The PDK used here is IHP SG13G2 with a modified .lib file: the timing, capacitance and power values were changed, while the .lef, .gds and wire RC files are unchanged. All results below are for the modified .lib, and differ from what the original PDK gives.

--- src/rtl/fifo_rr_ctrl.sv ---
// Shares one fifo between NUM_REQ round-robin producers and one valid/ready consumer.
// Owns flush sequencing and the occupancy count that gates push and pop.
//
// state       | meaning
// ST_IDLE     | no word in flight; pop as soon as the fifo holds data
// ST_FETCH    | pop issued last cycle; fifo_dout_i is captured this cycle
// ST_VALID    | m_data_o presented, held until m_ready_i
module fifo_rr_ctrl #(
  parameter int NUM_REQ    = 4,
  parameter int DATA_WIDTH = 16,
  parameter int FIFO_DEPTH = 8,
  parameter int CNT_WIDTH  = 4,
  parameter int ID_WIDTH   = 2
) (
  input  logic                          clk,
  input  logic                          rst_n,
  input  logic [NUM_REQ-1:0]            req_valid_i,
  input  logic [NUM_REQ*DATA_WIDTH-1:0] req_data_i,
  output logic [NUM_REQ-1:0]            req_ready_o,
  input  logic                          flush_req_i,
  output logic                          fifo_push_o,
  output logic [DATA_WIDTH-1:0]         fifo_din_o,
  output logic                          fifo_pop_o,
  output logic                          fifo_flush_o,
  input  logic                          fifo_full_i,
  input  logic                          fifo_empty_i,
  input  logic [DATA_WIDTH-1:0]         fifo_dout_i,
  output logic                          m_valid_o,
  output logic [DATA_WIDTH-1:0]         m_data_o,
  input  logic                          m_ready_i,
  output logic [ID_WIDTH-1:0]           grant_id_o,
  output logic [CNT_WIDTH-1:0]          occupancy_o
);

  typedef enum logic [1:0] {
    ST_IDLE  = 2'd0,
    ST_FETCH = 2'd1,
    ST_VALID = 2'd2
  } rd_state_e;

  localparam logic [CNT_WIDTH-1:0] DEPTH   = CNT_WIDTH'(FIFO_DEPTH);
  localparam logic [ID_WIDTH-1:0]  LAST_ID = ID_WIDTH'(NUM_REQ - 1);

  rd_state_e             state_q, state_d;
  logic                  m_valid_q, m_valid_d;
  logic [DATA_WIDTH-1:0] m_data_q, m_data_d;
  logic [CNT_WIDTH-1:0]  occ_q, occ_d;
  logic [ID_WIDTH-1:0]   grant_q, grant_d;

  logic                  win_found;
  logic [ID_WIDTH-1:0]   win_id;
  logic [ID_WIDTH-1:0]   cand_id;
  int unsigned           cand;
  logic [DATA_WIDTH-1:0] win_data;
  logic                  push_en;
  logic                  pop_en;
  logic                  can_pop;

  // Search starts one past the last grant so every producer gets a turn.
  always_comb begin
    win_found = 1'b0;
    win_id    = grant_q;
    cand      = 0;
    cand_id   = '0;
    for (int k = 1; k <= NUM_REQ; k++) begin
      cand    = (int'(grant_q) + k) % NUM_REQ;
      cand_id = ID_WIDTH'(cand);
      if (!win_found && req_valid_i[cand_id]) begin
        win_found = 1'b1;
        win_id    = cand_id;
      end
    end
  end

  always_comb begin
    win_data = '0;
    for (int i = 0; i < NUM_REQ; i++) begin
      if (ID_WIDTH'(i) == win_id) win_data = req_data_i[i*DATA_WIDTH +: DATA_WIDTH];
    end
  end

  // Push gating uses only registered occupancy, keeping m_ready_i off the req_ready path.
  assign push_en     = rst_n & ~flush_req_i & (occ_q < DEPTH) & ~fifo_full_i & win_found;
  assign req_ready_o = push_en ? (NUM_REQ'(1) << win_id) : '0;
  assign fifo_push_o = push_en;
  assign fifo_din_o  = win_data;
  assign grant_d     = push_en ? win_id : grant_q;

  assign can_pop = (occ_q != '0) & ~fifo_empty_i;

  always_comb begin
    state_d   = state_q;
    m_valid_d = m_valid_q;
    m_data_d  = m_data_q;
    pop_en    = 1'b0;
    if (flush_req_i) begin
      state_d   = ST_IDLE;
      m_valid_d = 1'b0;
    end else begin
      case (state_q)
        ST_IDLE: begin
          if (can_pop) begin
            pop_en  = 1'b1;
            state_d = ST_FETCH;
          end
        end
        ST_FETCH: begin
          m_data_d  = fifo_dout_i;
          m_valid_d = 1'b1;
          state_d   = ST_VALID;
        end
        ST_VALID: begin
          if (m_ready_i) begin
            m_valid_d = 1'b0;
            if (can_pop) begin
              pop_en  = 1'b1;
              state_d = ST_FETCH;
            end else begin
              state_d = ST_IDLE;
            end
          end
        end
        default: state_d = ST_IDLE;
      endcase
    end
  end

  assign fifo_pop_o   = rst_n & pop_en;
  assign fifo_flush_o = rst_n & flush_req_i;

  always_comb begin
    occ_d = occ_q;
    if (flush_req_i) begin
      occ_d = '0;
    end else begin
      case ({push_en, pop_en})
        2'b10:   occ_d = occ_q + CNT_WIDTH'(1);
        2'b01:   occ_d = occ_q - CNT_WIDTH'(1);
        default: occ_d = occ_q;
      endcase
    end
  end

  always_ff @(posedge clk) begin
    if (!rst_n) begin
      state_q   <= ST_IDLE;
      m_valid_q <= 1'b0;
      m_data_q  <= '0;
      occ_q     <= '0;
      grant_q   <= LAST_ID;
    end else begin
      state_q   <= state_d;
      m_valid_q <= m_valid_d;
      m_data_q  <= m_data_d;
      occ_q     <= occ_d;
      grant_q   <= grant_d;
    end
  end

  assign m_valid_o   = m_valid_q;
  assign m_data_o    = m_data_q;
  assign grant_id_o  = grant_q;
  assign occupancy_o = occ_q;

endmodule
--- config.mk ---
export PLATFORM = ihp-sg13g2
export DESIGN_NAME = fifo_rr_ctrl
export DESIGN_NICKNAME = d
export VERILOG_FILES = /design/src/rtl/fifo_rr_ctrl.sv
export SDC_FILE = /design/constraint.sdc
export NUM_CORES = 1
export LEC_CHECK = 0
export ABC_CLOCK_PERIOD_IN_PS = 2300
export BUFFER_PORTS_ARGS = -buffer_cell sg13g2_buf_1
export CORE_ASPECT_RATIO = 0.75
export CORE_MARGIN = 18
export CORE_UTILIZATION = 47
export CTS_BUF_LIST = sg13g2_buf_8
export DETAILED_ROUTE_END_ITERATION = 7
export LIB_FILES = /design/modified/sg13g2_stdcell_typ_1p20V_25C.lib
export PLACE_DENSITY = 0.88
export RECOVER_POWER = 100
export REMOVE_ABC_BUFFERS = 1
export SLEW_MARGIN = 10
export SYNTH_ARGS = -nofsm -noshare
export SYNTH_HDL_FRONTEND = slang
export SYNTH_SLANG_ARGS = --single-unit
--- constraint.sdc ---
create_clock -name clk -period 2.3 [get_ports clk]
set_clock_uncertainty 0.15 [all_clocks]
set_input_delay 0.115 -clock clk [delete_from_list [all_inputs] [get_ports clk]]
set_output_delay 0.115 -clock clk [all_outputs]
set_load 0.01 [all_outputs]
--- ihp-sg13g2_excerpts/config.mk ---
# From ihp-sg13g2/config.mk (excerpt)
# The design's config.mk overrides what is set with ?=.
export DONT_USE_CELLS += \
sg13g2_lgcp_1 \
sg13g2_sighold \
sg13g2_slgcp_1 \
sg13g2_dfrbp_2
export CORE_MARGIN ?= 17.5
export PLACE_DENSITY ?= 0.65
export MIN_ROUTING_LAYER    ?= Metal2
export MAX_ROUTING_LAYER    ?= Metal5
--- ihp-sg13g2_excerpts/tech.lef ---
# From ihp-sg13g2/lef/sg13g2_tech.lef (excerpt)
LAYER Metal2
  TYPE ROUTING ;
  DIRECTION VERTICAL ;
  PITCH 0.48 ;
  WIDTH 0.20 ;
END Metal2
LAYER Metal3
  TYPE ROUTING ;
  DIRECTION HORIZONTAL ;
  PITCH 0.42 ;
  WIDTH 0.20 ;
END Metal3
LAYER Metal4
  TYPE ROUTING ;
  DIRECTION VERTICAL ;
  PITCH 0.48 ;
  WIDTH 0.20 ;
END Metal4
LAYER Metal5
  TYPE ROUTING ;
  DIRECTION HORIZONTAL ;
  PITCH 0.42 ;
  WIDTH 0.20 ;
END Metal5
# From ihp-sg13g2/lef/sg13g2_stdcell.lef (excerpt)
SITE CoreSite
  CLASS CORE ;
  SIZE 0.48 BY 3.78 ;
END CoreSite
--- ihp-sg13g2_excerpts/setRC.tcl ---
# From ihp-sg13g2/setRC.tcl (excerpt)
# kohm/um and pF/um, for estimates until the routed wires are extracted.
set_layer_rc -layer Metal2 -resistance 2.53519E-03 -capacitance 1.69121E-04
set_layer_rc -layer Metal3 -resistance 1.54329E-03 -capacitance 1.82832E-04
set_layer_rc -layer Metal4 -resistance 6.31424E-04 -capacitance 1.66454E-04
set_layer_rc -layer Metal5 -resistance 6.84051E-04 -capacitance 8.57431E-05
set_wire_rc -signal -resistance 2.07259E-03 -capacitance 1.73072E-04
set_wire_rc -clock -resistance 2.48603E-03 -capacitance 1.44812E-04
--- ihp-sg13g2_excerpts/modified/cells.lib ---
/* Modified .lib (not the original IHP SG13G2 values) */
/* An excerpt, not the whole library; the values are the modified ones that the flow read. Cells:
   for some kinds of gate, the type with the most instances after synthesis of the first run. It
   also covers part of the worst setup path after synthesis of the first run. Some of that path's
   arcs have their delay table, with only the index points near the path's slews and loads. Where
   several tables fit an arc's edges, the slowest sets its delay; tables that set no delay on this
   path are left out. The other tables are samples, cut to their first index points. Other cells,
   attributes and tables are omitted. */
/* /design/modified/sg13g2_stdcell_typ_1p20V_25C.lib (modified) */
library (sg13g2_stdcell_typ_1p20V_25C) {
  delay_model : table_lookup;
  capacitive_load_unit (1,pf);
  leakage_power_unit : "1pW";
  time_unit : "1ns";
  voltage_unit : "1V";
  nom_voltage : 1.2;
  power_lut_template (POWER_7x7ds1) {
    variable_1 : input_transition_time;
    variable_2 : total_output_net_capacitance;
  }
  lu_table_template (TIMING_DELAY_7x7ds1) {
    variable_1 : input_net_transition;
    variable_2 : total_output_net_capacitance;
  }
  power_lut_template (passive_POWER_7x1ds1) {
    variable_1 : input_transition_time;
  }
  cell (sg13g2_a21oi_1) {
    area : 9.072;
    cell_leakage_power : 135.083;
    pin (Y) {
      direction : "output";
      function : "!((A1*A2)+B1)";
      max_capacitance : 0.3;
    }
    pin (A1) {
      direction : "input";
      capacitance : 0.00265225;
      rise_capacitance : 0.00262761;
      fall_capacitance : 0.00267689;
    }
    pin (A2) {
      direction : "input";
      capacitance : 0.00268355;
      rise_capacitance : 0.00272432;
      fall_capacitance : 0.00264278;
    }
    pin (B1) {
      direction : "input";
      capacitance : 0.0025329;
      rise_capacitance : 0.00259494;
      fall_capacitance : 0.00247086;
    }
  }
  cell (sg13g2_a221oi_1) {
    area : 14.5152;
    pin (Y) {
      direction : "output";
      function : "!((A1*A2)+(B1*B2)+C1)";
      max_capacitance : 0.3;
      timing () {
        related_pin : "B1";
        timing_sense : negative_unate;
        timing_type : combinational;
        when : "(A1 * !A2 * B2 * !C1)";
        cell_rise (TIMING_DELAY_7x7ds1) {
          index_1 ("0.0186, 0.0966, 0.174");
          index_2 ("0.001, 0.0234");
          values ( \
            "0.130747, 0.405838", \
            "0.167284, 0.446552", \
            "0.193973, 0.482126" \
          );
        }
      }
    }
    pin (A1) {
      direction : "input";
      capacitance : 0.00261056;
      rise_capacitance : 0.0025883;
      fall_capacitance : 0.00263283;
    }
    pin (A2) {
      direction : "input";
      capacitance : 0.00264217;
      rise_capacitance : 0.00268467;
      fall_capacitance : 0.00259969;
    }
    pin (B1) {
      direction : "input";
      capacitance : 0.00257359;
      rise_capacitance : 0.00256626;
      fall_capacitance : 0.00258091;
    }
    pin (B2) {
      direction : "input";
      capacitance : 0.00265812;
      rise_capacitance : 0.00271502;
      fall_capacitance : 0.00260123;
    }
    pin (C1) {
      direction : "input";
      capacitance : 0.00251319;
      rise_capacitance : 0.00258137;
      fall_capacitance : 0.00244502;
    }
  }
  cell (sg13g2_and2_1) {
    area : 9.072;
    cell_leakage_power : 188.526;
    pin (X) {
      direction : "output";
      function : "(A*B)";
      max_capacitance : 0.3;
      timing () {
        related_pin : "A";
        timing_sense : positive_unate;
        timing_type : combinational;
        cell_rise (TIMING_DELAY_7x7ds1) {
          index_1 ("0.0186, 0.0966, 0.174");
          index_2 ("0.001, 0.0234, 0.039");
          values ( \
            "0.0875127, 0.178308, 0.235996", \
            "0.130003, 0.222083, 0.279671", \
            "0.157887, 0.251057, 0.308943" \
          );
        }
      }
      internal_power () {
        related_pin : "B";
        rise_power (POWER_7x7ds1) {
          index_1 ("0.0186, 0.0966, 0.174");
          index_2 ("0.001, 0.0234");
          values ( \
            "0.0125551, 0.0132018", \
            "0.012159, 0.0127379", \
            "0.0120869, 0.0125694" \
          );
        }
      }
    }
    pin (A) {
      direction : "input";
      capacitance : 0.00246628;
      rise_capacitance : 0.00246804;
      fall_capacitance : 0.00246452;
    }
    pin (B) {
      direction : "input";
      capacitance : 0.00246004;
      rise_capacitance : 0.00251181;
      fall_capacitance : 0.00240826;
    }
  }
  cell (sg13g2_buf_16) {
    area : 45.36;
    pin (X) {
      direction : "output";
      function : "A";
      max_capacitance : 4.8;
      timing () {
        related_pin : "A";
        timing_sense : positive_unate;
        timing_type : combinational;
        cell_rise (TIMING_DELAY_7x7ds1) {
          index_1 ("0.0186, 0.0966");
          index_2 ("0.001, 0.3744, 0.624");
          values ( \
            "0.0727605, 0.168925, 0.226204", \
            "0.121693, 0.219409, 0.276567" \
          );
        }
      }
    }
    pin (A) {
      direction : "input";
      capacitance : 0.0168794;
      rise_capacitance : 0.0171624;
      fall_capacitance : 0.0165964;
    }
  }
  cell (sg13g2_buf_4) {
    area : 14.5152;
    cell_leakage_power : 718.564;
    pin (X) {
      direction : "output";
      function : "A";
      max_capacitance : 1.2;
    }
    pin (A) {
      direction : "input";
      capacitance : 0.00366513;
      rise_capacitance : 0.00382061;
      fall_capacitance : 0.00350966;
    }
  }
  cell (sg13g2_buf_8) {
    area : 23.5872;
    pin (X) {
      direction : "output";
      function : "A";
      max_capacitance : 2.4;
      timing () {
        related_pin : "A";
        timing_sense : positive_unate;
        timing_type : combinational;
        cell_rise (TIMING_DELAY_7x7ds1) {
          index_1 ("0.0966, 0.174, 0.3294, 0.6408");
          index_2 ("0.001, 0.1872");
          values ( \
            "0.121782, 0.218004", \
            "0.153759, 0.252533", \
            "0.199997, 0.304573", \
            "0.263749, 0.380748" \
          );
        }
      }
    }
    pin (A) {
      direction : "input";
      capacitance : 0.00848012;
      rise_capacitance : 0.00862176;
      fall_capacitance : 0.00833849;
    }
  }
  cell (sg13g2_dfrbpq_1) {
    area : 48.9888;
    cell_leakage_power : 730.038;
    pin (Q) {
      direction : "output";
      function : "IQ";
      max_capacitance : 0.3;
      timing () {
        related_pin : "CLK";
        timing_sense : non_unate;
        timing_type : rising_edge;
        cell_rise (TIMING_DELAY_7x7ds1) {
          index_1 ("0.0186, 0.0966");
          index_2 ("0.0234, 0.039, 0.0648");
          values ( \
            "0.294669, 0.35228, 0.447867", \
            "0.345404, 0.403168, 0.498279" \
          );
        }
      }
    }
    pin (CLK) {
      direction : "input";
      capacitance : 0.00218805;
      rise_capacitance : 0.00234579;
      fall_capacitance : 0.00200402;
      internal_power () {
        rise_power (passive_POWER_7x1ds1) {
          index_1 ("0.0186, 0.0966");
          values ( \
            "0.0130352, 0.0125794" \
          );
        }
      }
    }
    pin (D) {
      direction : "input";
      capacitance : 0.0011215;
      rise_capacitance : 0.00111353;
      fall_capacitance : 0.00112948;
    }
    pin (RESET_B) {
      direction : "input";
      capacitance : 0.00401846;
      rise_capacitance : 0.00402631;
      fall_capacitance : 0.00401192;
    }
    ff (IQ,IQN) {
      clear : "RESET_B'";
      clocked_on : "CLK";
      next_state : "D";
    }
  }
  cell (sg13g2_inv_1) {
    area : 5.4432;
    cell_leakage_power : 76.8639;
    pin (Y) {
      direction : "output";
      function : "!(A)";
      max_capacitance : 0.3;
      timing () {
        related_pin : "A";
        timing_sense : negative_unate;
        timing_type : combinational;
        cell_rise (TIMING_DELAY_7x7ds1) {
          index_1 ("0.0186, 0.0966");
          index_2 ("0.001, 0.0234");
          values ( \
            "0.0195365, 0.0806521", \
            "0.0378417, 0.12101" \
          );
        }
      }
    }
    pin (A) {
      direction : "input";
      capacitance : 0.00263805;
      rise_capacitance : 0.00268566;
      fall_capacitance : 0.00259045;
    }
  }
  cell (sg13g2_mux2_1) {
    area : 18.144;
    cell_leakage_power : 288.217;
    pin (X) {
      direction : "output";
      function : "(!S*A0)+(S*A1)";
      max_capacitance : 0.3;
      timing () {
        related_pin : "S";
        timing_sense : negative_unate;
        timing_type : combinational;
        when : "(A0 * !A1)";
        cell_fall (TIMING_DELAY_7x7ds1) {
          index_1 ("0.174, 0.3294");
          index_2 ("0.001, 0.0234");
          values ( \
            "0.228054, 0.305801", \
            "0.264063, 0.34192" \
          );
        }
      }
      internal_power () {
        related_pin : "S";
        rise_power (POWER_7x7ds1) {
          index_1 ("0.0186, 0.0966");
          index_2 ("0.001, 0.0234");
          values ( \
            "0.0104383, 0.010876", \
            "0.0103332, 0.0107487" \
          );
        }
      }
    }
    pin (A0) {
      direction : "input";
      capacitance : 0.00261372;
      rise_capacitance : 0.00265363;
      fall_capacitance : 0.0025738;
    }
    pin (A1) {
      direction : "input";
      capacitance : 0.00271153;
      rise_capacitance : 0.00275129;
      fall_capacitance : 0.00267178;
    }
    pin (S) {
      direction : "input";
      capacitance : 0.00474729;
      rise_capacitance : 0.00479079;
      fall_capacitance : 0.00470379;
    }
  }
  cell (sg13g2_nand2b_1) {
    area : 9.072;
    cell_leakage_power : 150.483;
    pin (Y) {
      direction : "output";
      function : "!(!A_N*B)";
      max_capacitance : 0.3;
      timing () {
        related_pin : "A_N";
        timing_sense : positive_unate;
        timing_type : combinational;
        cell_rise (TIMING_DELAY_7x7ds1) {
          index_1 ("0.0186, 0.0966, 0.174");
          index_2 ("0.001, 0.0234, 0.039");
          values ( \
            "0.072405, 0.163413, 0.223907", \
            "0.118763, 0.210564, 0.271318", \
            "0.148, 0.240641, 0.301299" \
          );
        }
      }
    }
    pin (A_N) {
      direction : "input";
      capacitance : 0.00221976;
      rise_capacitance : 0.00224938;
      fall_capacitance : 0.00219014;
    }
    pin (B) {
      direction : "input";
      capacitance : 0.00299512;
      rise_capacitance : 0.00311227;
      fall_capacitance : 0.00287797;
    }
  }
  cell (sg13g2_nor2_1) {
    area : 7.2576;
    cell_leakage_power : 135.165;
    pin (Y) {
      direction : "output";
      function : "!(A+B)";
      max_capacitance : 0.3;
      timing () {
        related_pin : "A";
        timing_sense : negative_unate;
        timing_type : combinational;
        cell_rise (TIMING_DELAY_7x7ds1) {
          index_1 ("0.0186, 0.0966");
          index_2 ("0.001, 0.0234, 0.039");
          values ( \
            "0.0385921, 0.159084, 0.24168", \
            "0.0603618, 0.187717, 0.270591" \
          );
        }
      }
    }
    pin (A) {
      direction : "input";
      capacitance : 0.00273661;
      rise_capacitance : 0.00271096;
      fall_capacitance : 0.00276226;
    }
    pin (B) {
      direction : "input";
      capacitance : 0.00262715;
      rise_capacitance : 0.00269349;
      fall_capacitance : 0.00256081;
    }
  }
  cell (sg13g2_or2_1) {
    area : 9.072;
    cell_leakage_power : 158.555;
    pin (X) {
      direction : "output";
      function : "(A+B)";
      max_capacitance : 0.3;
      timing () {
        related_pin : "A";
        timing_sense : positive_unate;
        timing_type : combinational;
        cell_rise (TIMING_DELAY_7x7ds1) {
          index_1 ("0.0186, 0.0966");
          index_2 ("0.001, 0.0234, 0.039");
          values ( \
            "0.060876, 0.132128, 0.179036", \
            "0.101013, 0.17283, 0.219795" \
          );
        }
      }
    }
    pin (A) {
      direction : "input";
      capacitance : 0.00246875;
      rise_capacitance : 0.0024593;
      fall_capacitance : 0.00247819;
    }
    pin (B) {
      direction : "input";
      capacitance : 0.00229712;
      rise_capacitance : 0.00234896;
      fall_capacitance : 0.00224527;
    }
  }
  cell (sg13g2_tiehi) {
    area : 7.2576;
    cell_leakage_power : 86.5185;
    pin (L_HI) {
      direction : "output";
      function : "1";
    }
  }
  cell (sg13g2_xnor2_1) {
    area : 14.5152;
    cell_leakage_power : 471.336;
    pin (Y) {
      direction : "output";
      function : "!(A^B)";
      max_capacitance : 0.3;
      timing () {
        related_pin : "A";
        timing_sense : non_unate;
        timing_type : combinational;
        cell_rise (TIMING_DELAY_7x7ds1) {
          index_1 ("0.0186, 0.0966");
          index_2 ("0.001, 0.0234, 0.039");
          values ( \
            "0.0522203, 0.178958, 0.265293", \
            "0.0786603, 0.20984, 0.296524" \
          );
        }
      }
    }
    pin (A) {
      direction : "input";
      capacitance : 0.00573423;
      rise_capacitance : 0.00576808;
      fall_capacitance : 0.00570037;
    }
    pin (B) {
      direction : "input";
      capacitance : 0.00519008;
      rise_capacitance : 0.0052118;
      fall_capacitance : 0.00516835;
    }
  }
}
The following results are with the modified .lib, not the original.
== After elaboration in Yosys (flattened, before gate mapping) ==
Index checks and enable logic that the tools add are counted.
Word-level totals
  register bits after elaboration: 25
  latch bits: 0
  bits in writable memories: 0
  ROM bits: 0
  input port bits: 90
  word-level logic and storage cells: 84
  memories kept: 0
Cells by class
  add/subtract/negate cells: 6
  $mul: 0
  divide/modulo/power cells: 0
  order comparisons: 5
  equal/unequal tests: 9
  shift-type cells: 1
  mux-type cells: 32
  bitwise gates (word level): 11
  reductions and logical operators: 15
Operators by type and width (number)
  2-to-1 mux 16 bit: 4
  2-to-1 mux 1 bit: 13
  less-than comparator 2 x 3 -> 1 bit, second input constant: 4
  2-to-1 mux 2 bit: 6
  binary-select mux 1 bit (select 2 bit): 4
  case mux 4 bit (2 select lines): 1
  bitwise AND 1 bit: 7
  case mux 2 bit (3 select lines): 1
  AND reduction 2 bit: 3
  adder 2 x 1 -> 2 bit, second input constant: 2
  adder 2 bit, second input constant: 2
  adder 4 x 1 -> 4 bit, second input constant: 1
  equality test 2 x 1 -> 1 bit, second input constant: 2
  equality test 2 bit, first input constant: 2
  equality test 2 bit, second input constant: 2
  logical NOT 2 bit: 2
  less-than comparator 4 bit, second input constant: 1
  2-to-1 mux 4 bit: 1
  inequality test 2 bit, second input constant: 2
  inverter 1 bit: 4
  case mux 1 bit (2 select lines): 2
  nonzero test 2 bit: 2
  nonzero test 4 bit: 1
  left shift 1 x 2 -> 4 bit, first input constant: 1
  other kinds (5): 9

== Depth between registers and ports, before layout ==
Gate-level depths: netlist of the first run.
  depth after elaboration: 18
  mapped depth: 7

== Worst setup path after synthesis of the first run ==
OpenSTA, ideal clock, no wires.
  path type: register -> output
  start: reg grant_q[1], in the netlist grant_id_o[1]
  end: out fifo_din_o[10]
  arrival: 1.419 ns
  data required time: 2.035 ns
  path slack: 0.616 ns
  stages on the path, launching flop included: 6
  buffers on the path: 2
  cell sequence: dfrbpq_1 mux2_1 a221oi_1 buf_8 buf_16 mux4_1
Between the ends
  word-level cells in the longest chain between the ends: 18
  elaborated cells between the ends (all ways): 33
  classes of those cells: add/sub: 4; eq/ne: 3; mux: 19; reduce/logical: 7
RTL lines
  from (decl): RTL line 48  | logic [ID_WIDTH-1:0] grant_q, grant_d;
  from (signal assigned): RTL line 156  | grant_q <= grant_d;
  adder 2 x 1 -> 2 bit: RTL line 66  | cand = (int'(grant_q) + k) % NUM_REQ;
  binary-select mux 1 bit (select 2 bit): RTL line 68  | if (!win_found && req_valid_i[cand_id]) begin
  2-to-1 mux 1 bit (implied by the code): RTL line 68
  2-to-1 mux 1 bit: RTL line 68
  logical NOT 1 bit: RTL line 68
  logical AND 1 bit: RTL line 68
  2-to-1 mux 1 bit: RTL line 68
  logical NOT 1 bit: RTL line 68
  logical AND 1 bit: RTL line 68
  2-to-1 mux 1 bit: RTL line 68
  logical NOT 1 bit: RTL line 68
  logical AND 1 bit: RTL line 68
  2-to-1 mux 2 bit (*): RTL line 68
  logical NOT 2 bit: RTL line 78  | if (ID_WIDTH'(i) == win_id) win_data = req_data_i[i*DATA_WIDTH +: DATA_WIDTH];
  2-to-1 mux 16 bit (3 in series): RTL line 78
  2-to-1 mux 16 bit (*): RTL line 78
  to (decl): RTL line 22  | output logic [DATA_WIDTH-1:0] fifo_din_o,
Every way passes the cells marked *; elsewhere a longest branch is shown, timed or not. The select of a mux whose other input is x is not followed.

== Final worst setup path of the first run ==
  start: reg grant_q[1], in the netlist grant_id_o[1]
  end: out fifo_din_o[1]
Same word-level chain as after synthesis.

== The excerpt's cells in the synthesized netlist of the first run ==
Cells by type
  dfrbpq_1: number 25, area 1224.7 um2
  and2_1: number 19, area 172.4 um2
  mux2_1: number 17, area 308.4 um2
  a21oi_1: number 8, area 72.6 um2
  nor2_1: number 8, area 58.1 um2
  nand2b_1: number 6, area 54.4 um2
  a221oi_1: number 2, area 29.0 um2
  buf_4: number 2, area 29.0 um2
  xnor2_1: number 2, area 29.0 um2
  or2_1: number 2, area 18.1 um2
  inv_1: number 2, area 10.9 um2
  buf_16: number 1, area 45.4 um2
  buf_8: number 1, area 23.6 um2
  tiehi: number 1, area 7.3 um2
  other types (18): number 48, area 936.2 um2
  all cells: number 144, area 3019.1 um2

== Cell delays on the worst setup path before layout of the first run ==
OpenSTA, ideal clock, no wires.
Start of the path
  path type: register -> output
  launch clock arrival: 0.0000 ns
Arcs
  dfrbpq_1: arc CLK -> Q, edges rise -> rise, input slew 0.0000 ns, fanout 9, load capacitance 0.0335 pF, cell delay 0.3198 ns
  mux2_1: arc S -> X, edges rise -> fall, input slew 0.1908 ns, fanout 1, load capacitance 0.0026 pF, cell delay 0.2374 ns
  a221oi_1: arc B1 -> Y, edges fall -> rise, input slew 0.0396 ns, fanout 1, load capacitance 0.0086 pF, cell delay 0.2346 ns
  buf_8: arc A -> X, edges rise -> rise, input slew 0.2414 ns, fanout 10, load capacitance 0.0873 pF, cell delay 0.2208 ns
  buf_16: arc A -> X, edges rise -> rise, input slew 0.0825 ns, fanout 10, load capacitance 0.0525 pF, cell delay 0.1263 ns
  mux4_1: arc S0 -> X, edges rise -> fall, input slew 0.0386 ns, fanout 1, load capacitance 0.0100 pF, cell delay 0.2803 ns
End of the path
  arrival: 1.4191 ns
  data required time: 2.0350 ns
  path slack: 0.6159 ns

The following results are with the modified .lib, not the original.
==> metrics.txt, run 1 <==
# TYPE chip_impl_metric gauge
chip_impl_info{name="main_combinational_cell_family_by_area_after_synthesis",value="multiplexers"} 1
chip_impl_metric{name="routed_wl_per_cell",unit="µm"} 27.8
chip_impl_metric{name="number_of_tap_cells_added_at_floorplan",unit=""} 0
chip_impl_metric{name="synthXorXnorAreaFrac",unit="%"} 0.962
chip_impl_metric{name="initial_core_utilization",unit="%"} 48.1
chip_impl_metric{name="post-route-drc-count",unit=""} 0
chip_impl_metric{name="slew_violations",unit=""} 0
chip_impl_info{name="hp-start",value="rst_n"} 1
chip_impl_metric{name="nFillCells",unit=""} 305
chip_impl_metric{name="antenna_cells_inserted",unit=""} 0
chip_impl_metric{name="layout_setup_ws",unit="ns"} 0.125
chip_impl_metric{name="flip_flop_and_latch_count_after_synthesis",unit=""} 25
chip_impl_metric{name="vdd.ir_drop.worst",unit="mV"} 3.17
chip_impl_metric{name="route.vias.total",unit=""} 1709
chip_impl_metric{name="final_cells",unit=""} 315
chip_impl_metric{name="timing.reg2reg.setup_slack",unit="ns"} 0.40
chip_impl_metric{name="postSynthAreaPerCell",unit="µm²"} 21.0
chip_impl_metric{name="globalRoute.totalOverflow",unit=""} 0
chip_impl_metric{name="route.antenna.remaining_nets",unit=""} 0
chip_impl_info{name="cpLargestDelayFamily",value="compound AO/OA/AOI/OAI gates"} 1
chip_impl_metric{name="drv_fanout",unit=""} 0
chip_impl_metric{name="track_usage",unit="%"} 8.97
chip_impl_info{name="reg2reg_start",value="grant_id_o[1]"} 1
chip_impl_metric{name="worst-endpoint-required",unit="ns"} 2.04
chip_impl_info{name="layout_commonest_cell",value="sg13g2_buf_1"} 1
chip_impl_metric{name="drtIter0Drc",unit=""} 99
chip_impl_metric{name="clk_latency",unit="ns"} 0.19
chip_impl_info{name="worst_setup_path_start_kind",value="flip-flop"} 1
chip_impl_info{name="crit_slowest_cell",value="sg13g2_a21o_1"} 1
chip_impl_metric{name="post_dp_hpwl",unit="mm"} 7.82
chip_impl_info{name="layout.cells.most_common_list",value="sg13g2_buf_1 (142), sg13g2_dfrbpq_1 (25), sg13g2_tiehi (25)"} 1
chip_impl_metric{name="muxShareOfSynthArea",unit="%"} 30.4
chip_impl_metric{name="yosysUniqueCellTypes",unit=""} 32
chip_impl_metric{name="areal_power_density_over_the_cells",unit="nW/µm²"} 286
chip_impl_metric{name="dp_cells",unit=""} 307
chip_impl_metric{name="r2r.worst_path.cells",unit=""} 7
chip_impl_metric{name="vias_per_cell",unit=""} 5.43
chip_impl_metric{name="achievable-frequency",unit="MHz"} 460
chip_impl_metric{name="placementRows",unit=""} 18
chip_impl_metric{name="core_region_area",unit="µm²"} 6270
chip_impl_metric{name="setup-violations-final",unit=""} 0
chip_impl_metric{name="synth_simple_gate_area_share",unit="%"} 17.8
chip_impl_metric{name="antenna_violations_before_repair",unit=""} 0
chip_impl_info{name="worstHoldPathType",value="in2reg"} 1
chip_impl_metric{name="power.static_leakage",unit="µW"} 0.232
chip_impl_metric{name="worst-endpoint-arrival",unit="ns"} 1.91
chip_impl_metric{name="die_height",unit="µm"} 105
chip_impl_metric{name="post_route_cells_drive_above_1_share",unit="%"} 3.17
chip_impl_metric{name="pin_count",unit=""} 136
chip_impl_metric{name="tritoncts_num_sinks",unit=""} 25
chip_impl_metric{name="synthCells",unit=""} 144
chip_impl_metric{name="timing_worst_slew_pin_value",unit="ns"} 0.295
chip_impl_metric{name="final_number_of_hold_violating_endpoints",unit=""} 0
chip_impl_info{name="reg2reg_to",value="grant_id_o[1]"} 1
chip_impl_metric{name="max_slew_margin",unit="%"} 88.2
chip_impl_metric{name="clock_transition_at_the_registers_of_the_reported_paths",unit="ns"} 0.04
chip_impl_info{name="min_to",value="m_data_o[11]"} 1
chip_impl_metric{name="ctsHtreeMaxLevel",unit=""} 2
chip_impl_metric{name="netlist_area",unit="µm²"} 3020
chip_impl_metric{name="firstDrtPassIters",unit=""} 5
chip_impl_info{name="cts.root.buffer_cell",value="sg13g2_buf_8"} 1
chip_impl_metric{name="floorplan.die_area",unit="µm²"} 13500
chip_impl_metric{name="place.gp.congestion",unit=""} 0.565
chip_impl_metric{name="min_period_over_period",unit="%"} 94.6
chip_impl_metric{name="clk_path_buf_depth",unit=""} 2
chip_impl_metric{name="dieWidth",unit="µm"} 129
chip_impl_metric{name="cap_viol_max_count",unit=""} 0
chip_impl_metric{name="total_of_warnings_raised_by_yosys",unit=""} 1
chip_impl_metric{name="stages_on_the_worst_setup_path",unit=""} 7
chip_impl_metric{name="ys_seq_area_share",unit="%"} 40.6
chip_impl_metric{name="critPathMaxStageDelay",unit="ns"} 0.33
chip_impl_metric{name="seq_area",unit="µm²"} 1220
chip_impl_info{name="critical_path.endpoint_type",value="primary output"} 1
chip_impl_metric{name="grt_pass1_wl",unit="mm"} 13.1
chip_impl_metric{name="timing.critical_path.fanout_max",unit=""} 7
chip_impl_info{name="cts_tree",value="built"} 1
chip_impl_metric{name="port_buffer_cells",unit=""} 135
chip_impl_info{name="timing.setup.critical_path_class",value="reg2out"} 1
chip_impl_metric{name="grt_pass1_vias",unit=""} 1745
chip_impl_metric{name="grt_start_max_net_pins",unit=""} 9
chip_impl_metric{name="crit_buf_inv",unit=""} 3
chip_impl_metric{name="min_delay_path_depth",unit=""} 2
chip_impl_info{name="run_status",value="finished clean"} 1
chip_impl_metric{name="area_growth_from_synthesis_to_layout",unit="%"} 41.4
chip_impl_metric{name="totalWireLength",unit="mm"} 8.76
chip_impl_metric{name="multi_input_area",unit="µm²"} 1630
chip_impl_info{name="critical_path.cell_chain",value="buf_1 > a21oi_1 > a21oi_1 > a21o_1 > buf_4 > mux4_1 > buf_1"} 1
chip_impl_info{name="rsz_0062_raised_after_global_routing",value="false"} 1
chip_impl_metric{name="cts_inserted_buffers",unit=""} 5
chip_impl_metric{name="final_nets",unit=""} 404
chip_impl_metric{name="setup_slack_at_placement",unit="ns"} 0.277
chip_impl_metric{name="synth_compound_area_share",unit="%"} 4.99
chip_impl_metric{name="layout_min_cycle_time",unit="ns"} 2.17
synthesized netlist by cell type (all sizes together):
| master | instances | area share [%] |
|---|---|---|
| dfrbpq | 25 | 41 |
| and2 | 19 | 5.7 |
| mux2 | 17 | 10 |
| mux4 | 16 | 20 |
| nor2 | 9 | 2.3 |
| a21oi | 8 | 2.4 |
| buf | 8 | 4.3 |
| nand2b | 7 | 2.3 |
| nand2 | 4 | 0.96 |
| a21o | 3 | 1.3 |
| inv | 3 | 0.72 |
| nand3 | 3 | 0.90 |
| nor2b | 3 | 0.90 |
| nor3 | 3 | 0.90 |
| nor4 | 3 | 1.1 |
| a221oi | 2 | 0.96 |
| or2 | 2 | 0.60 |
| xnor2 | 2 | 0.96 |
| a22oi | 1 | 0.36 |
| and4 | 1 | 0.48 |
| nand3b | 1 | 0.42 |
| nand4 | 1 | 0.36 |
| or3 | 1 | 0.42 |
| or4 | 1 | 0.48 |
| tiehi | 1 | 0.24 |
through the flow:
stage          cell area [µm²]  setup TNS, ns  hold WS (ns)  total power, µW  utilization (%)
5_1_grt                   4270              0        0.0999             1260             68.1
3_5_place_dp              4130              0         0.211              922             65.9
4_1_cts                   4270              0        0.0937             1230             68.1
3_3_place_gp              4130              0         0.205              913             65.9
6_report                  4270              0        0.0975             1220             68.1
2_1_floorplan             3060         -13.99        0.0655              838                -
layer usage:
metal	GRT usage (%)	up-vias	wire length, µm
Metal1	-	883	-
Metal4	0	5	316
Metal2	27.0	767	5550
Metal3	10.9	54	2870
Metal5	0	-	19
registers in the layout, summed over array words and instances, names as in the netlist:
signal / count
occupancy_o: 4
m_valid_o: 1
state_q: 2
grant_id_o: 2
m_data_o: 16
cell type report:
cell class / count / area share, %
clock inverters: 3 / 0.382
flip-flops and latches: 25 / 28.7
tie cells: 25 / 4.25
repair buffers: 147 / 25.5
inverters: 3 / 0.382
clock buffers: 5 / 2.76
multi-input cells: 107 / 38.1
worst max path at each step:
stage / startpoint / endpoint / slack, ns
6_report: grant_id_o[1] / fifo_din_o[1] / 0.13
5_1_grt: grant_id_o[1] / fifo_din_o[6] / 0.01
4_1_cts: grant_id_o[1] / fifo_din_o[12] / 0.05
3_5_place_dp: grant_id_o[1] / fifo_din_o[12] / 0.28
3_3_place_gp: grant_id_o[1] / fifo_din_o[2] / 0.40
2_1_floorplan: grant_id_o[1] / fifo_din_o[0] / -0.78
cells by family after synthesis:
group,count (synthesis)
AOI/OAI and AO/OA,14
and+or+nand+nor,58
DFF,25
buffers and inverters,11
other,1
muxes,33
xor gates and xnor gates,2
power by group:
part | internal (µW) | total (µW) | switching, µW
clock network | 208 | 306 | 97.4
registers | 692 | 694 | 2.07
logic | 135 | 223 | 88.0
what timing repair did:
item / CTS / global route
gates resized for setup: 0 / 5
endpoints found under the setup margin: 0 / 16
hold buffers: 0 / 0
setup buffers: 0 / 0
Note: power is estimated with default switching activity, not from simulation.
==> run 2, diff against run 1 <==
--- a/config.mk
+++ b/config.mk
@@ -7,7 +7,7 @@
 export LEC_CHECK = 0
 export ABC_CLOCK_PERIOD_IN_PS = 2300
 export BUFFER_PORTS_ARGS = -buffer_cell sg13g2_buf_1
-export CORE_ASPECT_RATIO = 0.75
+export CORE_ASPECT_RATIO = 0.7
 export CORE_MARGIN = 18
 export CORE_UTILIZATION = 47
 export CTS_BUF_LIST = sg13g2_buf_8
The following results are with the modified .lib, not the original.
==> metrics.txt, run 2 (synthesis gave the netlist of run 1 again) <==
# TYPE chip_impl_metric gauge
chip_impl_metric{name="layout_min_cycle_time",unit="ns"} 2.13
chip_impl_metric{name="power.static_leakage",unit="µW"} 0.214
chip_impl_metric{name="nFillCells",unit=""} 301
chip_impl_metric{name="cts_inserted_buffers",unit=""} 5
chip_impl_metric{name="worst-endpoint-arrival",unit="ns"} 1.87
chip_impl_metric{name="min_period_over_period",unit="%"} 92.8
chip_impl_metric{name="port_buffer_cells",unit=""} 135
chip_impl_metric{name="drtIter0Drc",unit=""} 73
chip_impl_metric{name="final_cells",unit=""} 315
chip_impl_metric{name="post-route-util",unit="%"} 70.0
chip_impl_metric{name="clock_transition_at_the_registers_of_the_reported_paths",unit="ns"} 0.04
chip_impl_metric{name="post_route_cells_drive_above_1_share",unit="%"} 3.49
chip_impl_metric{name="post-route-drc-count",unit=""} 0
chip_impl_metric{name="vias_per_cell",unit=""} 5.11
chip_impl_metric{name="largest_register_ff_count",unit=""} 16
chip_impl_metric{name="layout_setup_ws",unit="ns"} 0.167
chip_impl_metric{name="comb_power_share",unit="%"} 18.4
chip_impl_info{name="layout.cells.most_common_list",value="sg13g2_buf_1 (143), sg13g2_dfrbpq_1 (25), sg13g2_tiehi (25)"} 1
chip_impl_metric{name="grt_pass1_wl",unit="mm"} 13.0
chip_impl_metric{name="vdd.ir_drop.worst",unit="mV"} 3.13
chip_impl_metric{name="globalRoute.totalOverflow",unit=""} 0
chip_impl_info{name="critical_path.cell_chain",value="buf_1 > nand2_1 > a21oi_1 > a221oi_1 > buf_2 > buf_4 > mux4_1 > buf_1"} 1
chip_impl_metric{name="route.vias.total",unit=""} 1610
chip_impl_metric{name="cts_setup_buffers",unit=""} 0
chip_impl_metric{name="place.gp.congestion",unit=""} 0.541
chip_impl_metric{name="totalWireLength",unit="mm"} 8.57
chip_impl_metric{name="route.antenna.remaining_nets",unit=""} 0
chip_impl_metric{name="achievable-frequency",unit="MHz"} 469
chip_impl_metric{name="final_number_of_hold_violating_endpoints",unit=""} 0
chip_impl_metric{name="setup-violations-final",unit=""} 0
chip_impl_metric{name="area_growth_from_synthesis_to_layout",unit="%"} 42.4
chip_impl_metric{name="initial_core_utilization",unit="%"} 49.2
chip_impl_info{name="rsz_0062_raised_after_global_routing",value="false"} 1
chip_impl_metric{name="dieWidth",unit="µm"} 132
chip_impl_metric{name="timing_worst_slew_pin_value",unit="ns"} 0.277
chip_impl_metric{name="slew_violations",unit=""} 0
chip_impl_info{name="hp-start",value="rst_n"} 1
chip_impl_info{name="layout_commonest_cell",value="sg13g2_buf_1"} 1
chip_impl_metric{name="critPathMaxStageDelay",unit="ns"} 0.31
chip_impl_info{name="cp-startpoint",value="grant_id_o[1]"} 1
chip_impl_metric{name="cap_viol_max_count",unit=""} 0
chip_impl_info{name="worstHoldPathType",value="in2reg"} 1
chip_impl_metric{name="grt_pass1_vias",unit=""} 1849
chip_impl_metric{name="max_slew_margin",unit="%"} 88.9
chip_impl_metric{name="tritoncts_num_sinks",unit=""} 25
chip_impl_metric{name="track_usage",unit="%"} 8.70
chip_impl_metric{name="floorplan.die_area",unit="µm²"} 13600
chip_impl_metric{name="firstDrtPassIters",unit=""} 4
chip_impl_metric{name="areal_power_density_over_the_cells",unit="nW/µm²"} 285
chip_impl_metric{name="power_dissipated_by_switching_net_loads",unit="µW"} 183
chip_impl_metric{name="drv_fanout",unit=""} 0
chip_impl_metric{name="worst-endpoint-required",unit="ns"} 2.04
chip_impl_info{name="worst_setup_path_start_kind",value="flip-flop"} 1
chip_impl_metric{name="antenna_violations_before_repair",unit=""} 0
chip_impl_info{name="critPathMostFrequentCell",value="sg13g2_buf_1"} 1
chip_impl_metric{name="number_of_tap_cells_added_at_floorplan",unit=""} 0
chip_impl_metric{name="die_height",unit="µm"} 103
chip_impl_metric{name="final_nets",unit=""} 404
chip_impl_metric{name="timing.critical_path.fanout_max",unit=""} 8
chip_impl_info{name="run_status",value="finished clean"} 1
chip_impl_metric{name="post_dp_hpwl",unit="mm"} 7.68
chip_impl_metric{name="power_frac_clock",unit="%"} 24.9
chip_impl_metric{name="routed_wl_per_cell",unit="µm"} 27.2
chip_impl_metric{name="setup_slack_at_placement",unit="ns"} 0.322
chip_impl_info{name="timing.setup.critical_path_class",value="reg2out"} 1
chip_impl_metric{name="clk_latency",unit="ns"} 0.19
chip_impl_info{name="crit_slowest_cell",value="sg13g2_mux4_1"} 1
chip_impl_info{name="cts.root.buffer_cell",value="sg13g2_buf_8"} 1
chip_impl_metric{name="grt_start_max_net_pins",unit=""} 9
chip_impl_metric{name="placement.cell_area",unit="µm²"} 4170
chip_impl_metric{name="clk_path_buf_depth",unit=""} 2
chip_impl_metric{name="final_area",unit="µm²"} 4300
chip_impl_info{name="reg2reg_start",value="grant_id_o[1]"} 1
chip_impl_metric{name="dp_cells",unit=""} 307
chip_impl_metric{name="internal-power",unit="µW"} 1040
chip_impl_info{name="cts_tree",value="built"} 1
chip_impl_metric{name="pin_count",unit=""} 136
chip_impl_metric{name="ctsHtreeMaxLevel",unit=""} 2
chip_impl_metric{name="seq_power_share",unit="%"} 56.7
chip_impl_metric{name="report.power.total",unit="µW"} 1220
chip_impl_info{name="critical_path.endpoint_type",value="primary output"} 1
chip_impl_metric{name="antenna_cells_inserted",unit=""} 0
chip_impl_metric{name="core_region_area",unit="µm²"} 6140
chip_impl_metric{name="switching_share",unit="%"} 15.0
chip_impl_metric{name="placementRows",unit=""} 17
## run 2: layer usage
metal	wire [µm]	track usage (%)
Metal5	0	0
Metal3	3160	12.0
Metal2	5380	24.6
Metal4	31	0
## run 2: what timing repair did
item / in CTS / in global routing
hold buffers: 0 / 0
setup endpoints to repair: 0 / 4
resized for setup: 0 / 2
## run 2: path summary, 6_finish.rpt
check / end / slack (ns) / depth (start not counted)
max reg2reg: grant_id_o[0] / 0.46 / 8
min: m_data_o[8] / 0.06 / 2
max: fifo_din_o[0] / 0.17 / 8
min reg2reg: m_valid_o / 0.23 / 2
## run 2: critical path: cells and delay by family, from the launching register on
family / cells / cell delay [ns]
flops: 1 / 0.25
buf+inv: 4 / 0.77
simple gates: 1 / 0.09
compound gates: 2 / 0.26
mux: 1 / 0.31
## run 2: power by group through the flow
stage / Sequential, µW / Combinational, µW / Clock [µW]
after CTS: 694 / 226 / 311
final: 694 / 225 / 305
after detailed placement: 702 / 225 / 0
after global routing: 694 / 241 / 327
after global placement: 702 / 220 / 0
after floorplan: 703 / 135 / 0
## run 2: per-stage QoR
step                      TNS (ns)  hold slack [ns]
final                            0           0.0566
after global routing             0           0.0768
after CTS                        0           0.0512
after detailed placement         0            0.220
after global placement           0            0.202
after floorplan             -13.99           0.0655
## run 2: final cells by class
| cell class | count | area [µm²] | share of cell area [%] |
|---|---|---|---|
| clock inverter | 3 | 16.3 | 0.380 |
| inverter | 3 | 16.3 | 0.380 |
| clock buffer | 5 | 118 | 2.74 |
| sequential | 25 | 1220 | 28.5 |
| multi-input combinational | 107 | 1630 | 38.0 |
| tie | 25 | 181 | 4.22 |
| timing repair buffer | 147 | 1110 | 25.8 |
==> run 3, diff against run 2 <==
--- a/config.mk
+++ b/config.mk
@@ -12,8 +12,9 @@
 export CORE_UTILIZATION = 47
 export CTS_BUF_LIST = sg13g2_buf_8
 export DETAILED_ROUTE_END_ITERATION = 7
+export GPL_TIMING_DRIVEN = 0
 export LIB_FILES = /design/modified/sg13g2_stdcell_typ_1p20V_25C.lib
-export PLACE_DENSITY = 0.88
+export PLACE_DENSITY = 0.85
 export RECOVER_POWER = 100
 export REMOVE_ABC_BUFFERS = 1
 export SLEW_MARGIN = 10
The following results are with the modified .lib, not the original.
==> metrics.txt, run 3 (synthesis gave the netlist of run 1 again) <==
# TYPE chip_impl_metric gauge
chip_impl_metric{name="min_delay_path_depth",unit=""} 3
chip_impl_metric{name="post-route-drc-count",unit=""} 0
chip_impl_info{name="layout.cells.most_common_list",value="sg13g2_buf_1 (143), sg13g2_dfrbpq_1 (25), sg13g2_tiehi (25)"} 1
chip_impl_metric{name="tritoncts_num_sinks",unit=""} 25
chip_impl_metric{name="globalRoute.totalOverflow",unit=""} 0
chip_impl_info{name="min_to",value="m_data_o[13]"} 1
chip_impl_metric{name="grt_pass1_wl",unit="mm"} 13.6
chip_impl_metric{name="grt_start_max_net_pins",unit=""} 9
chip_impl_metric{name="final_area",unit="µm²"} 4270
chip_impl_metric{name="initial_core_utilization",unit="%"} 49.2
chip_impl_metric{name="dieWidth",unit="µm"} 132
chip_impl_metric{name="cap_viol_max_count",unit=""} 0
chip_impl_info{name="rsz_0062_raised_after_global_routing",value="false"} 1
chip_impl_metric{name="floorplan.die_area",unit="µm²"} 13600
chip_impl_metric{name="number_of_tap_cells_added_at_floorplan",unit=""} 0
chip_impl_info{name="cts.root.buffer_cell",value="sg13g2_buf_8"} 1
chip_impl_metric{name="seq_area",unit="µm²"} 1220
chip_impl_metric{name="layout_min_cycle_time",unit="ns"} 2.15
chip_impl_info{name="hp-start",value="fifo_dout_i[13]"} 1
chip_impl_info{name="layout_commonest_cell",value="sg13g2_buf_1"} 1
chip_impl_metric{name="area_growth_from_synthesis_to_layout",unit="%"} 41.5
chip_impl_metric{name="final_number_of_hold_violating_endpoints",unit=""} 0
chip_impl_metric{name="port_buffer_cells",unit=""} 135
chip_impl_metric{name="r2r.worst_path.cells",unit=""} 6
chip_impl_metric{name="final_nets",unit=""} 404
chip_impl_metric{name="placement.cell_area",unit="µm²"} 4140
chip_impl_metric{name="antenna_violations_before_repair",unit=""} 0
chip_impl_metric{name="timing_worst_slew_pin_value",unit="ns"} 0.301
chip_impl_metric{name="clock_transition_at_the_registers_of_the_reported_paths",unit="ns"} 0.04
chip_impl_metric{name="ctsHtreeMaxLevel",unit=""} 2
chip_impl_info{name="critical_path.endpoint_type",value="primary output"} 1
chip_impl_metric{name="cts_inserted_buffers",unit=""} 5
chip_impl_info{name="worstHoldPathType",value="in2reg"} 1
chip_impl_metric{name="worst-endpoint-arrival",unit="ns"} 1.89
chip_impl_metric{name="min_period_over_period",unit="%"} 93.5
chip_impl_metric{name="totalWireLength",unit="mm"} 8.97
chip_impl_metric{name="firstDrtPassIters",unit=""} 4
chip_impl_metric{name="track_usage",unit="%"} 9.15
chip_impl_metric{name="worst-endpoint-required",unit="ns"} 2.04
chip_impl_info{name="reg2reg_to",value="m_data_o[6]"} 1
chip_impl_metric{name="clk_latency",unit="ns"} 0.19
chip_impl_metric{name="route.vias.total",unit=""} 1639
chip_impl_metric{name="grt_pass1_vias",unit=""} 1818
chip_impl_metric{name="route.antenna.remaining_nets",unit=""} 0
chip_impl_metric{name="place.gp.congestion",unit=""} 0.509
chip_impl_metric{name="setup-violations-final",unit=""} 0
chip_impl_metric{name="vias_per_cell",unit=""} 5.20
chip_impl_metric{name="slew_violations",unit=""} 0
chip_impl_metric{name="drtIter0Drc",unit=""} 43
chip_impl_metric{name="areal_power_density_over_the_cells",unit="nW/µm²"} 286
chip_impl_metric{name="final_cells",unit=""} 315
chip_impl_info{name="reg2reg_start",value="state_q[1]"} 1
chip_impl_metric{name="drv_fanout",unit=""} 0
chip_impl_metric{name="power.static_leakage",unit="µW"} 0.210
chip_impl_metric{name="largest_register_ff_count",unit=""} 16
chip_impl_metric{name="post_dp_hpwl",unit="mm"} 7.94
chip_impl_metric{name="core_region_area",unit="µm²"} 6140
chip_impl_info{name="timing.setup.critical_path_class",value="reg2out"} 1
chip_impl_metric{name="routed_wl_per_cell",unit="µm"} 28.5
chip_impl_info{name="worst_setup_path_start_kind",value="flip-flop"} 1
chip_impl_metric{name="timing.reg2reg.setup_slack",unit="ns"} 0.41
chip_impl_metric{name="timing.critical_path.fanout_max",unit=""} 8
chip_impl_metric{name="clk_path_buf_depth",unit=""} 2
chip_impl_metric{name="max_slew_margin",unit="%"} 88.0
chip_impl_metric{name="antenna_cells_inserted",unit=""} 0
chip_impl_metric{name="die_height",unit="µm"} 103
chip_impl_metric{name="multi_input_area",unit="µm²"} 1630
chip_impl_metric{name="placementRows",unit=""} 17
chip_impl_metric{name="vdd.ir_drop.worst",unit="mV"} 1.79
chip_impl_metric{name="post_route_cells_drive_above_1_share",unit="%"} 3.17
chip_impl_metric{name="fin_setup_tns",unit="ns"} 0
chip_impl_metric{name="nFillCells",unit=""} 325
chip_impl_info{name="cts_tree",value="built"} 1
chip_impl_metric{name="pin_count",unit=""} 136
chip_impl_metric{name="postCtsHoldBufs",unit=""} 0
chip_impl_metric{name="dp_cells",unit=""} 308
chip_impl_info{name="run_status",value="finished clean"} 1
chip_impl_metric{name="achievable-frequency",unit="MHz"} 465
run 3: cell count changes in the layout (fill, tap and decap cells not counted):
cell             change
sg13g2_buf_2         +2
sg13g2_buf_4         -1
sg13g2_buf_8         -1
sg13g2_nand2b_1      +1
sg13g2_nand2b_2      -1
run 3: how the worst max path moves through the flow:
stage,start,to,depth (start not counted)
after floorplan,grant_id_o[1],fifo_din_o[0],3
after global placement,grant_id_o[1],fifo_din_o[13],5
after detailed placement,grant_id_o[1],fifo_din_o[6],8
after CTS,grant_id_o[1],fifo_din_o[6],8
after global routing,grant_id_o[1],fifo_din_o[2],7
final,grant_id_o[1],fifo_din_o[2],7
run 3: timing repair:
| action | 4_1_cts | 5_1_grt |
|---|---|---|
| gates resized for setup | 7 | 1 |
| setup buffers | 1 | 0 |
| pin swaps | 0 | 0 |
| endpoints found under the setup margin | 14 | 8 |
run 3: worst max-delay path, stage by stage, from the launching register on:
cell	delay, ns
sg13g2_dfrbpq_1	0.25
sg13g2_buf_2	0.16
sg13g2_mux2_1	0.21
sg13g2_a221oi_1	0.19
sg13g2_buf_2	0.25
sg13g2_buf_1	0.27
sg13g2_mux4_1	0.23
sg13g2_buf_1	0.14
run 3: per-layer routing:
metal | GRT usage [%] | wire [µm]
Metal2 | 28.2 | 5880
Metal5 | 0 | 0
Metal4 | 0.105 | 165
Metal3 | 10.8 | 2920
run 3: where the power goes:
part           total (µW)  switching, µW  internal, µW
registers             694           1.87           692
logic                 223           87.5           135
clock network         303           95.0           208
run 3: cell type report:
type	count	area share, %
Clock buffer	5	2.76
Clock inverter	3	0.382
Inverter	3	0.382
Multi-Input combinational cell	107	38.1
Sequential cell	25	28.7
Tie cell	25	4.25
Timing Repair Buffer	147	25.5
run 3: per-stage QoR:
stage | total power (µW) | hold WS, ns | util [%] | worst slack (ns)
after floorplan | 838 | 0.0655 | - | -0.779
after global placement | 927 | 0.205 | 65.9 | -1.40
after detailed placement | 923 | 0.229 | 67.4 | -0.411
after CTS | 1230 | 0.0919 | 70.0 | 0.00442
after global routing | 1260 | 0.107 | 69.6 | 0.0204
final | 1220 | 0.102 | 69.6 | 0.149
